--- src/rtl/control_config_campos_pkg.sv ---
// Shared definitions for the configuration-field selector: field codes,
// FSM state encoding and the field wrap helpers.
package pkg_config_campos;

  localparam int CAMPO_W = 4;
  typedef logic [CAMPO_W-1:0] campo_t;

  localparam campo_t CAMPO_NINGUNO = 4'd0;
  localparam campo_t CAMPO_SEG     = 4'd1;
  localparam campo_t CAMPO_MIN     = 4'd2;
  localparam campo_t CAMPO_HORA    = 4'd3;
  localparam campo_t CAMPO_TMR_SEG = 4'd4;
  localparam campo_t CAMPO_TMR_MIN = 4'd5;
  localparam campo_t CAMPO_DIA     = 4'd6;
  localparam campo_t CAMPO_MES     = 4'd7;
  localparam campo_t CAMPO_ANIO    = 4'd8;

  typedef enum logic {
    ST_IDLE   = 1'b0,
    ST_CONFIG = 1'b1
  } estado_t;

  // Next/previous field with wrap between CAMPO_SEG and the highest code n.
  function automatic campo_t campo_sig(campo_t c, campo_t n);
    return (c >= n) ? CAMPO_SEG : campo_t'(c + 4'd1);
  endfunction

  function automatic campo_t campo_ant(campo_t c, campo_t n);
    return (c <= CAMPO_SEG) ? n : campo_t'(c - 4'd1);
  endfunction

endpackage

--- src/rtl/control_config_campos_antirrebote_pulso.sv ---
// One push button: 2-FF synchroniser, tick-sampled debounce, press pulse on the
// debounced rise and an optional auto-repeat while the button stays held.
module antirrebote_pulso #(
  parameter int STABLE_N   = 4,
  parameter int REPEAT     = 0,
  parameter int REP_DELAY  = 50000000,
  parameter int REP_PERIOD = 26000000
) (
  input  logic clk,
  input  logic reset,
  input  logic raw,
  input  logic tick,
  input  logic clr,
  output logic pulse
);

  localparam int SW = $clog2(STABLE_N + 1);
  localparam int HW = $clog2(REP_DELAY + 1);
  localparam logic [SW-1:0] STABLE_LAST = SW'(STABLE_N - 1);
  localparam logic [HW-1:0] HOLD_FIRE   = HW'(REP_DELAY);
  // Reloading here makes the next fire land exactly REP_PERIOD cycles later.
  localparam logic [HW-1:0] HOLD_RELOAD = HW'(REP_DELAY - REP_PERIOD + 1);

  logic          sync0, sync1;
  logic          level, level_d;
  logic [SW-1:0] stable_cnt;
  logic [HW-1:0] hold_cnt;
  logic          bloqueado;
  logic          rep;

  always_ff @(posedge clk or posedge reset) begin
    if (reset) begin
      sync0      <= 1'b0;
      sync1      <= 1'b0;
      level      <= 1'b0;
      level_d    <= 1'b0;
      stable_cnt <= '0;
    end else begin
      sync0   <= raw;
      sync1   <= sync0;
      level_d <= level;
      if (tick) begin
        if (sync1 == level) begin
          stable_cnt <= '0;
        end else if (stable_cnt == STABLE_LAST) begin
          level      <= ~level;
          stable_cnt <= '0;
        end else begin
          stable_cnt <= stable_cnt + 1'b1;
        end
      end
    end
  end

  // A clear while held blocks repeats until the debounced level falls.
  always_ff @(posedge clk or posedge reset) begin
    if (reset) begin
      hold_cnt  <= '0;
      bloqueado <= 1'b0;
    end else begin
      if (clr) begin
        bloqueado <= 1'b1;
      end else if (!level) begin
        bloqueado <= 1'b0;
      end
      if (!level || clr || bloqueado) begin
        hold_cnt <= '0;
      end else if (hold_cnt == HOLD_FIRE) begin
        hold_cnt <= HOLD_RELOAD;
      end else begin
        hold_cnt <= hold_cnt + 1'b1;
      end
    end
  end

  assign rep   = (REPEAT != 0) && level && !bloqueado && (hold_cnt == HOLD_FIRE);
  assign pulse = (level & ~level_d) | rep;

endmodule

--- src/rtl/control_config_campos.sv ---
// Configuration front end: debounced button pulses drive a field-select FSM
// that publishes the field being edited and one-cycle Arriba/Abajo steps.
module control_config_campos
  import pkg_config_campos::*;
#(
  parameter int DB_TICKS   = 100000,
  parameter int STABLE_N   = 4,
  parameter int REP_DELAY  = 50000000,
  parameter int REP_PERIOD = 26000000,
  parameter int N_CAMPOS   = 8
) (
  input  logic       clk,
  input  logic       reset,
  input  logic       btn_config,
  input  logic       btn_izq,
  input  logic       btn_der,
  input  logic       btn_arriba,
  input  logic       btn_abajo,
  output logic [3:0] contadoresH,
  output logic       Arriba,
  output logic       Abajo,
  output logic       modo_config
);

  localparam int TW = (DB_TICKS > 1) ? $clog2(DB_TICKS) : 1;
  localparam logic [TW-1:0] TICK_LAST = TW'(DB_TICKS - 1);
  localparam campo_t CAMPO_MAX = campo_t'(N_CAMPOS);

  logic [TW-1:0] tick_cnt;
  logic          tick;
  logic [4:0]    raw;
  logic [4:0]    p;          // 0 config, 1 izq, 2 der, 3 arriba, 4 abajo
  logic          clr_hold;

  estado_t state, state_n;
  campo_t  campo, campo_n;
  logic    arriba_q, abajo_q, arriba_n, abajo_n;

  assign tick = (tick_cnt == TICK_LAST);

  always_ff @(posedge clk or posedge reset) begin
    if (reset)     tick_cnt <= '0;
    else if (tick) tick_cnt <= '0;
    else           tick_cnt <= tick_cnt + 1'b1;
  end

  assign raw = {btn_abajo, btn_arriba, btn_der, btn_izq, btn_config};

  for (genvar i = 0; i < 5; i++) begin : g_btn
    antirrebote_pulso #(
      .STABLE_N  (STABLE_N),
      .REPEAT    ((i >= 3) ? 1 : 0),
      .REP_DELAY (REP_DELAY),
      .REP_PERIOD(REP_PERIOD)
    ) u_btn (
      .clk  (clk),
      .reset(reset),
      .raw  (raw[i]),
      .tick (tick),
      .clr  ((i >= 3) ? clr_hold : 1'b0),
      .pulse(p[i])
    );
  end

  always_comb begin
    state_n  = state;
    campo_n  = campo;
    arriba_n = 1'b0;
    abajo_n  = 1'b0;
    clr_hold = 1'b0;
    case (state)
      ST_IDLE: begin
        if (p[0]) begin
          state_n = ST_CONFIG;
          campo_n = CAMPO_SEG;
        end
      end
      ST_CONFIG: begin
        if (p[0]) begin
          state_n  = ST_IDLE;
          campo_n  = CAMPO_NINGUNO;
          clr_hold = 1'b1;
        end else if (p[1] ^ p[2]) begin
          campo_n = p[2] ? campo_sig(campo, CAMPO_MAX) : campo_ant(campo, CAMPO_MAX);
        end else begin
          // Simultaneous up and down cancel each other.
          arriba_n = p[3] & ~p[4];
          abajo_n  = p[4] & ~p[3];
        end
      end
      default: begin
        state_n = ST_IDLE;
        campo_n = CAMPO_NINGUNO;
      end
    endcase
  end

  always_ff @(posedge clk or posedge reset) begin
    if (reset) begin
      state    <= ST_IDLE;
      campo    <= CAMPO_NINGUNO;
      arriba_q <= 1'b0;
      abajo_q  <= 1'b0;
    end else begin
      state    <= state_n;
      campo    <= campo_n;
      arriba_q <= arriba_n;
      abajo_q  <= abajo_n;
    end
  end

  assign contadoresH = campo;
  assign Arriba      = arriba_q;
  assign Abajo       = abajo_q;
  assign modo_config = (state == ST_CONFIG);

endmodule

--- config.mk ---
export PLATFORM = asap7
export DESIGN_NAME = control_config_campos
export DESIGN_NICKNAME = d
export VERILOG_FILES = /design/src/rtl/control_config_campos_pkg.sv /design/src/rtl/control_config_campos_antirrebote_pulso.sv /design/src/rtl/control_config_campos.sv
export SDC_FILE = /design/constraint.sdc
export NUM_CORES = 1
export LEC_CHECK = 0
export BUFFER_PORTS_ARGS = -buffer_cell BUFx2_ASAP7_75t_R
export CAP_MARGIN = 20
export CORE_ASPECT_RATIO = 0.7
export CORE_MARGIN = 1.5
export CORE_UTILIZATION = 50
export CORNER = TC
export CTS_CLUSTER_DIAMETER = 25
export CTS_CLUSTER_SIZE = 24
export DETAILED_ROUTE_END_ITERATION = 10
export PLACE_DENSITY_LB_ADDON = 0.1
export SYNTH_ARGS = -nofsm -noshare
export SYNTH_HDL_FRONTEND = slang
export SYNTH_SLANG_ARGS = --single-unit
--- constraint.sdc ---
# times in ps, capacitances in fF
create_clock -name clk -period 940 [get_ports clk]
set_clock_uncertainty 10 [all_clocks]
set_input_delay 188 -clock clk [delete_from_list [all_inputs] [get_ports clk]]
set_output_delay 188 -clock clk [all_outputs]
set_load 3 [all_outputs]
==> results.json, run 1 <==
{
  "status": "finished clean",
  "syn_inst": 512,
  "slowest_delay_ps": 85,
  "worstPathRequired_ps": 742,
  "synth.distinct_cells": 32,
  "hold_buffers": 0,
  "htree_levels": 4,
  "cts-resized-gates": 0,
  "postPlaceCellArea_um2": 88.3,
  "vias": 5303,
  "path_delay_family": "flip-flops",
  "drtPass1Iterations": 4,
  "final_hold_viol_count": 0,
  "min_path_type": "register to register",
  "diodes": 0,
  "area_growth_pct": 15.6,
  "tightestPinTransition_ps": 182,
  "grt_first_pass_wirelength_um": 2270,
  "seq_area_frac_synth": 0.528,
  "worstPathMaxFanout": 8,
  "drtIter0Drc": 140,
  "hold_depth": 1,
  "hold_path.startpoint": "g_btn[1].u_btn.sync0",
  "die_y_um": 13.7,
  "period_needed_ps": 434,
  "cap_violations": 0,
  "synth_fa_ha_area_frac": 0,
  "hpwl_um": 914,
  "rows": 39,
  "rr_endpoint": "g_btn[2].u_btn.level",
  "die_width_um": 18.2,
  "reg2regPathDepth": 5,
  "crit_path_end_kind": "output port",
  "cts_root_buf": "BUFx4",
  "syn_area_um2": 81.1,
  "synth_simple_gate_area_frac": 0.249,
  "crit_chain": "INVx1, BUFx2",
  "drc": 0,
  "top_layer": "M5",
  "powerDensity_mw_per_mm2": 2790,
  "synth-compound-area-share": 0.124,
  "grt_pass1_vias": 4800,
  "rsz0062_at_grt": "no",
  "cts_tree": "done",
  "clock_sinks": 113,
  "place.port_buffers": 13,
  "io_pins": 14,
  "grt_overflow": 0,
  "post-cts-setup-buffers": 0,
  "final_net_count": 651,
  "utilization": 0.587,
  "timing.reg2reg.setup_slack_ps": 579,
  "worstPathArrival_ps": 236,
  "yosys_warnings": 1,
  "die_area_um2": 249,
  "cts_buffers": 17,
  "tns_ps": 0,
  "drt_wl_total_um": 1360,
  "crit_buf_inv": 2,
  "fmax_mhz": 2300,
  "place_congestion": 0.535,
  "track_usage": 0.0703,
  "slowest_stage": "DFFASRHQNx1",
  "dr_wl_m4_um": 97,
  "vias_per_cell": 7.21,
  "synth_comb_area_leader": "simple AND/OR/NAND/NOR gates",
  "min_delay_worst_endpoint": "g_btn[1].u_btn.sync1",
  "grt_max_degree": 60,
  "cts_buffer_depth": 2,
  "setup_ws_ps": 506,
  "clk_latency_ps": 84,
  "wl_m2_um": 589,
  "wl_m3_um": 648,
  "power_leakage_nw": 66.4,
  "setup_violations": 0,
  "ant_nets": 0,
  "fin_crit_sh": 0.462,
  "critPathKind": "register to output port",
  "start_util": 0.508,
  "final_max_slew_viol_count": 0,
  "slew_headroom": 0.430,
  "cp-start-kind": "register",
  "synthXorXnorAreaFrac": 0.0573,
  "core-area_um2": 160,
  "clk_pin_slew_ps": 14,
  "r2r_start": "tick_cnt[9]",
  "finalInstanceArea_um2": 93.8,
  "syn_area_per_cell_um2": 0.158,
  "wl_per_cell_um": 1.85,
  "synth-seq-cells": 113,
  "ir_worst_vdd_v": 0.00123,
  "place_ws_ps": 556,
  "drive_gt1_frac": 0.219
}
-- cells in the mapped netlist --
cell,number,share of area
AND2x2,17,0.018
AND3x1,50,0.054
AND3x2,2,0.0025
AND4x1,15,0.019
AND5x1,8,0.012
AO21x1,17,0.018
AO221x1,5,0.0090
AO32x1,1,0.0014
AOI211x1,2,0.0043
AOI21x1,9,0.013
AOI221x1,1,0.0025
BUFx2,11,0.0099
BUFx3,1,0.0011
BUFx6f,1,0.0018
DFFASRHQNx1,113,0.53
INVx1,52,0.028
NAND2x1,28,0.030
NAND3x1,3,0.0059
NOR2x1,9,0.0097
OA211x2,10,0.014
OA21x2,21,0.026
OA33x2,1,0.0018
OAI21x1,23,0.033
OR2x2,14,0.015
OR3x1,27,0.029
OR3x2,2,0.0025
OR4x1,27,0.034
OR4x2,1,0.0014
OR5x1,11,0.016
TIEHIx1,1,0.00054
XNOR2x2,7,0.014
XOR2x2,22,0.044
-- cell type report --
cell class	count	area (um2)
clock inverters	5	0.437
multi-input cells	333	34.9
inverters	52	2.30
repair buffers	14	1.04
well taps	78	2.27
tie cells	113	4.94
flip-flops and latches	113	42.8
clock buffers	27	5.03
fillers	830	66.0
-- where the power goes --
part | leakage, nW | total [mW] | switching (mW) | internal [mW]
Sequential | 16.4 | 0.0820 | 0.000348 | 0.0816
Combinational | 42.1 | 0.00789 | 0.00667 | 0.00118
Clock | 7.86 | 0.172 | 0.0615 | 0.111
Total | 66.4 | 0.262 | 0.0686 | 0.193
-- per-stage QoR --
step	hold slack, ps	instances	total power, mW
final	30.9	735	0.262
after floorplan	36.6	624	0.0904
after global placement	36.7	703	0.0915
after CTS	32.7	735	0.263
after global routing	32.1	735	0.270
after detailed placement	37.0	703	0.0916
-- per-layer routing --
| metal | GRT usage | up-vias |
|---|---|---|
| M1 | - | 1978 |
| M2 | 0.172 | 3053 |
| M3 | 0.131 | 246 |
| M4 | 0.0259 | 26 |
| M5 | 0.0170 | 0 |
| M6 | 0 | 0 |
| M7 | 0 | - |
-- cells by family after synthesis --
group                     after synthesis
other                                   1
buffers and inverters                  65
and+or+nand+nor                       214
xor gates and xnor gates               29
AOI/OAI and AO/OA                      90
DFF                                   113
-- state kept, by name, indices dropped and copies added (netlist names) --
signal	cells
Abajo	1
modo_config	1
g_btn.u_btn.sync0	5
contadoresH	4
Arriba	1
g_btn.u_btn.stable_cnt	15
g_btn.u_btn.hold_cnt	52
g_btn.u_btn.bloqueado	2
g_btn.u_btn.sync1	5
g_btn.u_btn.level_d	5
g_btn.u_btn.level	5
tick_cnt	17
-- how the worst max path moves through the flow --
stage                        start              to  cells after the start
floorplan                    reset           Abajo                      1
global placement             reset    tick_cnt[13]                      3
detailed placement           reset    tick_cnt[12]                      3
CTS                 contadoresH[2]  contadoresH[2]                      2
global route        contadoresH[2]  contadoresH[2]                      2
finish              contadoresH[2]  contadoresH[2]                      2
-- cells in the final DEF (no fill, tap or decap), drive strengths merged --
cell type	n
DFFASRHQN	113
TIEHI	113
INV	57
AND3	52
BUF	41
OR3	29
NAND2	28
OR4	28
OAI21	23
XOR2	22
OA21	21
AND2	17
AO21	17
AND4	15
OR2	14
OR5	11
OA211	10
NOR2	9
AOI21	9
AND5	8
XNOR2	7
AO221	5
NAND3	3
AOI211	2
AO32	1
OA33	1
AOI221	1
(Power assumes the default switching activity.)
==> run 2: changes to the inputs <==
--- a/config.mk
+++ b/config.mk
@@ -5,6 +5,7 @@
 export SDC_FILE = /design/constraint.sdc
 export NUM_CORES = 1
 export LEC_CHECK = 0
+export ABC_AREA = 1
 export BUFFER_PORTS_ARGS = -buffer_cell BUFx2_ASAP7_75t_R
 export CAP_MARGIN = 20
 export CORE_ASPECT_RATIO = 0.7
==> constraint.sdc (replaced) <==
# times in ps, capacitances in fF
create_clock -name clk -period 350 [get_ports clk]
set_clock_uncertainty 10 [all_clocks]
set_input_delay 70 -clock clk [delete_from_list [all_inputs] [get_ports clk]]
set_output_delay 70 -clock clk [all_outputs]
set_load 3 [all_outputs]
==> results.json, run 2 <==
{
  "slowest_stage": "DFFASRHQNx1",
  "crit_path_end_kind": "output port",
  "grt_first_pass_wirelength_um": 2660,
  "dp.cells": 879,
  "power_leakage_nw": 76.4,
  "hpwl_um": 1160,
  "tightestPinTransition_ps": 112,
  "synth.most_common_cell": "DFFASRHQNx1",
  "clk_latency_ps": 87,
  "crit_chain": "INVx1, BUFx2",
  "post-cts-setup-buffers": 0,
  "setup_violations": 0,
  "ir_worst_vdd_v": 0.00450,
  "drc": 0,
  "yosys_warnings": 1,
  "syn_area_um2": 96.4,
  "grt_max_degree": 34,
  "worstPathArrival_ps": 227,
  "clock_sinks": 113,
  "async_reset_ff_frac": 1.00,
  "synth_commonest_cells": "113 x DFFASRHQNx1, 98 x NOR2x1, 84 x NAND2x1, 80 x INVx1",
  "cts_tree": "done",
  "crit_buf_inv": 2,
  "seq_area_frac_synth": 0.444,
  "drive_gt1_frac": 0.185,
  "diodes": 0,
  "hold_buffers": 11,
  "tns_ps": 0,
  "fin_crit_sh": 0.877,
  "htree_levels": 4,
  "switching_share": 0.287,
  "cap_violations": 0,
  "final_cell_mix": "113 x DFFASRHQNx1, 113 x TIEHIx1, 98 x NOR2x1",
  "final_hold_viol_count": 0,
  "status": "finished clean",
  "ant_nets": 0,
  "drt_wl_total_um": 1580,
  "fin_hold_ws_ps": 3.95,
  "fmax_mhz": 3260,
  "slew_headroom": 0.651,
  "wl_per_cell_um": 1.71,
  "synth_top_area_share": 0.444,
  "fillers": 966,
  "worstPathRequired_ps": 270,
  "slowest_delay_ps": 71,
  "critPathLaunch": "contadoresH[3]",
  "min_path_type": "input port to asynchronous set/reset pin",
  "critPathKind": "register to output port",
  "synth.distinct_cells": 29,
  "cts_buffer_depth": 2,
  "track_usage": 0.0703,
  "largest_reg_flops": 52,
  "period_needed_ps": 307,
  "drtPass1Iterations": 3,
  "die_y_um": 14.6,
  "powerDensity_mw_per_mm2": 6150,
  "netlist.top_cell.by_area": "DFFASRHQNx1",
  "rsz0062_at_grt": "no",
  "p_int_uw": 483,
  "top_register": "g_btn.u_btn.hold_cnt",
  "switchingPower_uw": 195,
  "synth-main-ff-cell": "DFFASRHQNx1",
  "path_delay_family": "flip-flops",
  "r2r_start": "g_btn[4].u_btn.hold_cnt[16]",
  "comb_power_share": 0.036,
  "vias": 5999,
  "clk_pin_slew_ps": 15,
  "vias_per_cell": 6.51,
  "cts_buffers": 17,
  "worstPathMaxFanout": 5,
  "die_area_um2": 286,
  "power_uw": 679,
  "place.port_buffers": 13,
  "start_util": 0.513,
  "final_net_count": 832,
  "grt_overflow": 0,
  "postPlaceCellArea_um2": 104,
  "seq_power_share": 0.324,
  "core-area_um2": 188,
  "die_width_um": 19.6,
  "drtIter0Drc": 177,
  "cts_root_buf": "BUFx4",
  "area_growth_pct": 14.4,
  "largestRegisters": "g_btn.u_btn.hold_cnt (52), tick_cnt (17), g_btn.u_btn.stable_cnt (15)",
  "grt_pass1_vias": 5660,
  "final_max_slew_viol_count": 0,
  "finalInstanceArea_um2": 110,
  "syn_area_per_cell_um2": 0.143,
  "clockPowerShare": 0.640,
  "syn_inst": 676,
  "synth-seq-cells": 113,
  "netlist_top_cells_area": "DFFASRHQNx1 44%, NOR2x1 8.9%, NAND2x1 7.6%, XOR2x2 4.8%, OAI21x1 4.2%",
  "cp-start-kind": "register",
  "layoutNonFillerInstCount": 922,
  "cts-resized-gates": 0,
  "place_congestion": 0.565,
  "rows": 42,
  "io_pins": 14
}
run 2: changes by cell type after synthesis, sizes merged, moves of 11 or more:
| cell | before | now |
|---|---|---|
| AOI21 | 9 | 29 |
| NOR2 | 9 | 110 |
| INV | 52 | 86 |
| OAI21 | 23 | 35 |
| OR4 | 28 | 2 |
| OR5 | 11 | 0 |
| OR3 | 29 | 17 |
| AND3 | 52 | 36 |
| OA21 | 21 | 9 |
| NAND2 | 28 | 93 |
| OR2 | 14 | 3 |
| NAND3 | 3 | 23 |
| AO21 | 17 | 35 |
run 2: final cells by class:
type | instances | area, um2 | area share
clock inverter | 10 | 0.904 | 0.00820
clock buffer | 22 | 4.20 | 0.0381
sequential | 113 | 42.8 | 0.388
timing repair buffer | 31 | 2.48 | 0.0225
tap | 84 | 2.45 | 0.0222
multi-input combinational | 463 | 48.6 | 0.441
tie | 113 | 4.94 | 0.0448
inverter | 86 | 3.88 | 0.0352
run 2: cell families (layout without fill, tap and decap cells):
family / after synthesis / after routing / share of synthesized area
flip-flops: 113 / 113 / 0.444
buffers and inverters: 99 / 149 / 0.0514
AO/OA/AOI/OAI: 111 / 111 / 0.123
XOR/XNOR: 32 / 32 / 0.0534
AND/OR/NAND/NOR: 320 / 320 / 0.328
other: 1 / 113 / 0.000454
run 2: worst min-delay path, delay by kind of cell:
family / cells / cell delay, ps
buffers and inverters: 3 / 63
run 2: path summary, 6_finish.rpt:
path | endpoint | cells past startpoint | slack, ps
worst max-delay path | contadoresH[3] | 2 | 43
worst max register to register | g_btn[4].u_btn.hold_cnt[25] | 8 | 47
worst min register to register | g_btn[1].u_btn.sync1 | 1 | 33
max in group asynchronous | g_btn[4].u_btn.hold_cnt[8] | 4 | 217
min in group clk | g_btn[2].u_btn.sync0 | 3 | 7
worst min-delay path | tick_cnt[1] | 3 | 4
run 2: routing by layer:
layer  vias to the layer above  global-route usage  wire length, um
M1                        2345                   -                -
M2                        3414               0.179              720
M3                         217               0.131              729
M4                          23              0.0222              110
M5                           0              0.0130               17
M6                           0                   0                0
M7                           -                   0                0
run 2: power by group through the flow:
stage / logic, mW / registers [mW] / clock network, mW
2_1_floorplan: 0.0179 / 0.225 / 0
4_1_cts: 0.0244 / 0.220 / 0.440
6_report: 0.0246 / 0.220 / 0.434
3_5_place_dp: 0.0224 / 0.225 / 0
3_3_place_gp: 0.0221 / 0.225 / 0
5_1_grt: 0.0268 / 0.219 / 0.455
run 2: metrics by stage:
step / utilization / worst slack, ps
after floorplan: - / 71.2
after global placement: 0.555 / 58.1
after detailed placement: 0.555 / 56.6
after CTS: 0.587 / 45.6
after global routing: 0.587 / 30.9
final: 0.587 / 43.0
==> run 3: changes to the inputs <==
--- a/config.mk
+++ b/config.mk
@@ -5,7 +5,7 @@
 export SDC_FILE = /design/constraint.sdc
 export NUM_CORES = 1
 export LEC_CHECK = 0
-export ABC_AREA = 1
+export ABC_AREA = 0
 export BUFFER_PORTS_ARGS = -buffer_cell BUFx2_ASAP7_75t_R
 export CAP_MARGIN = 20
 export CORE_ASPECT_RATIO = 0.7
==> results.json, run 3 (synthesis gave the netlist of run 1 again) <==
{
  "clk_latency_ps": 84,
  "postPlaceCellArea_um2": 90.6,
  "cap_violations": 0,
  "cp-start-kind": "register",
  "vias_per_cell": 7.08,
  "r2r_start": "tick_cnt[5]",
  "final_max_slew_viol_count": 0,
  "diodes": 0,
  "fmax_mhz": 3040,
  "final_net_count": 686,
  "grt_max_degree": 41,
  "min_delay_worst_endpoint": "g_btn[2].u_btn.sync0",
  "vias": 5442,
  "largest_reg_flops": 52,
  "timing.reg2reg.setup_slack_ps": 21,
  "die_area_um2": 249,
  "fin_crit_sh": 0.940,
  "status": "finished clean",
  "place_congestion": 0.544,
  "wl_per_cell_um": 1.81,
  "clk_pin_slew_ps": 14,
  "rows": 39,
  "rr_endpoint": "tick_cnt[16]",
  "cts_root_buf": "BUFx4",
  "rsz0062_at_grt": "no",
  "cts-resized-gates": 0,
  "worst_path_most_repeated_cell": "OR4x1",
  "drc": 0,
  "setup_violations": 0,
  "wl_m2_um": 617,
  "cts_buffers": 17,
  "htree_levels": 4,
  "clock_sinks": 113,
  "final_hold_viol_count": 0,
  "cts_buffer_depth": 2,
  "slowest_stage": "DFFASRHQNx1",
  "reg2regPathDepth": 5,
  "drt_wl_total_um": 1390,
  "largestRegisters": "g_btn.u_btn.hold_cnt (52), tick_cnt (17), g_btn.u_btn.stable_cnt (15)",
  "io_pins": 14,
  "slowest_delay_ps": 81,
  "period_needed_ps": 329,
  "finalInstanceArea_um2": 96.8,
  "tns_ps": 0,
  "hpwl_um": 971,
  "cts_tree": "done",
  "hold_depth": 3,
  "grt_first_pass_wirelength_um": 2320,
  "crit_chain": "OR4x1, OR4x1, OR5x1, OA211x2, AO21x1",
  "slew_headroom": 0.635,
  "core-area_um2": 160,
  "critPathKind": "register to register",
  "die_width_um": 18.2,
  "worstPathArrival_ps": 393,
  "drtIter0Drc": 131,
  "drive_gt1_frac": 0.258,
  "grt_pass1_vias": 4868,
  "worstPathMaxFanout": 6,
  "worstPathRequired_ps": 414,
  "powerDensity_mw_per_mm2": 7200,
  "grt_overflow": 0,
  "top_register": "g_btn.u_btn.hold_cnt",
  "ant_nets": 0,
  "ir_worst_vdd_v": 0.00304,
  "final_cell_mix": "113 x DFFASRHQNx1, 113 x TIEHIx1, 51 x INVx1",
  "area_growth_pct": 19.3,
  "fillers": 818,
  "hold_path.startpoint": "btn_der",
  "wl_m3_um": 652,
  "power_leakage_nw": 72.5,
  "track_usage": 0.0724,
  "die_y_um": 13.7,
  "place.port_buffers": 13,
  "dr_wl_m4_um": 98,
  "drtPass1Iterations": 4,
  "crit_path_end_kind": "register",
  "start_util": 0.508,
  "min_path_type": "input port to register",
  "tightestPinTransition_ps": 117
}
-- run 3: what timing repair did --
action                                 CTS  global route
setup endpoints to repair                0             0
setup buffers                            0             0
hold buffers                            10             1
endpoints found under the hold margin    5             5
-- run 3: where the power goes --
group          internal, mW  switching [mW]  total [mW]  leakage (nW)
sequential            0.219        0.000956       0.220          16.4
clock                 0.289           0.163       0.453          7.71
combinational       0.00531          0.0185      0.0238          48.3
total                 0.514           0.183       0.697          72.5
-- run 3: worst max-delay path, delay by kind of cell, from the launching register on --
kind / cells / cell delay, ps
and+or+nand+nor: 3 / 168
AOI/OAI and AO/OA: 2 / 60
DFF: 1 / 81
-- run 3: worst max path at each step --
stage	startpoint	to	cells past startpoint
final	tick_cnt[5]	tick_cnt[16]	5
after global routing	tick_cnt[5]	tick_cnt[16]	5
after CTS	tick_cnt[5]	tick_cnt[16]	5
after detailed placement	tick_cnt[5]	tick_cnt[16]	5
after global placement	tick_cnt[5]	tick_cnt[16]	5
after floorplan	g_btn[3].u_btn.hold_cnt[5]	g_btn[3].u_btn.hold_cnt[22]	6
-- run 3: final cells by class --
| class | instances | area [um2] | area share |
|---|---|---|---|
| tap | 78 | 2.27 | 0.0235 |
| inverter | 52 | 2.30 | 0.0238 |
| multi-input combinational | 333 | 34.9 | 0.361 |
| tie | 113 | 4.94 | 0.0511 |
| sequential | 113 | 42.8 | 0.443 |
| timing repair buffer | 49 | 4.17 | 0.0431 |
| clock buffer | 25 | 4.86 | 0.0502 |
| clock inverter | 6 | 0.496 | 0.00512 |
-- run 3: through the flow --
step                      power [mW]  std cells   util  hold slack (ps)  setup slack (ps)
after floorplan                0.243        624      -             36.6              20.1
after global placement         0.246        727  0.567             36.9              30.2
after detailed placement       0.247        727  0.567             36.9              25.7
after CTS                      0.701        768  0.605             1.25              21.0
after global routing           0.719        769  0.606             5.48              11.4
final                          0.697        769  0.606             11.5              20.9
-- run 3: layer usage --
layer / share of wire / track usage
M7: 0 / 0
M2: 0.44 / 0.186
M3: 0.47 / 0.129
M6: 0 / 0
M4: 0.070 / 0.0243
M5: 0.018 / 0.0195
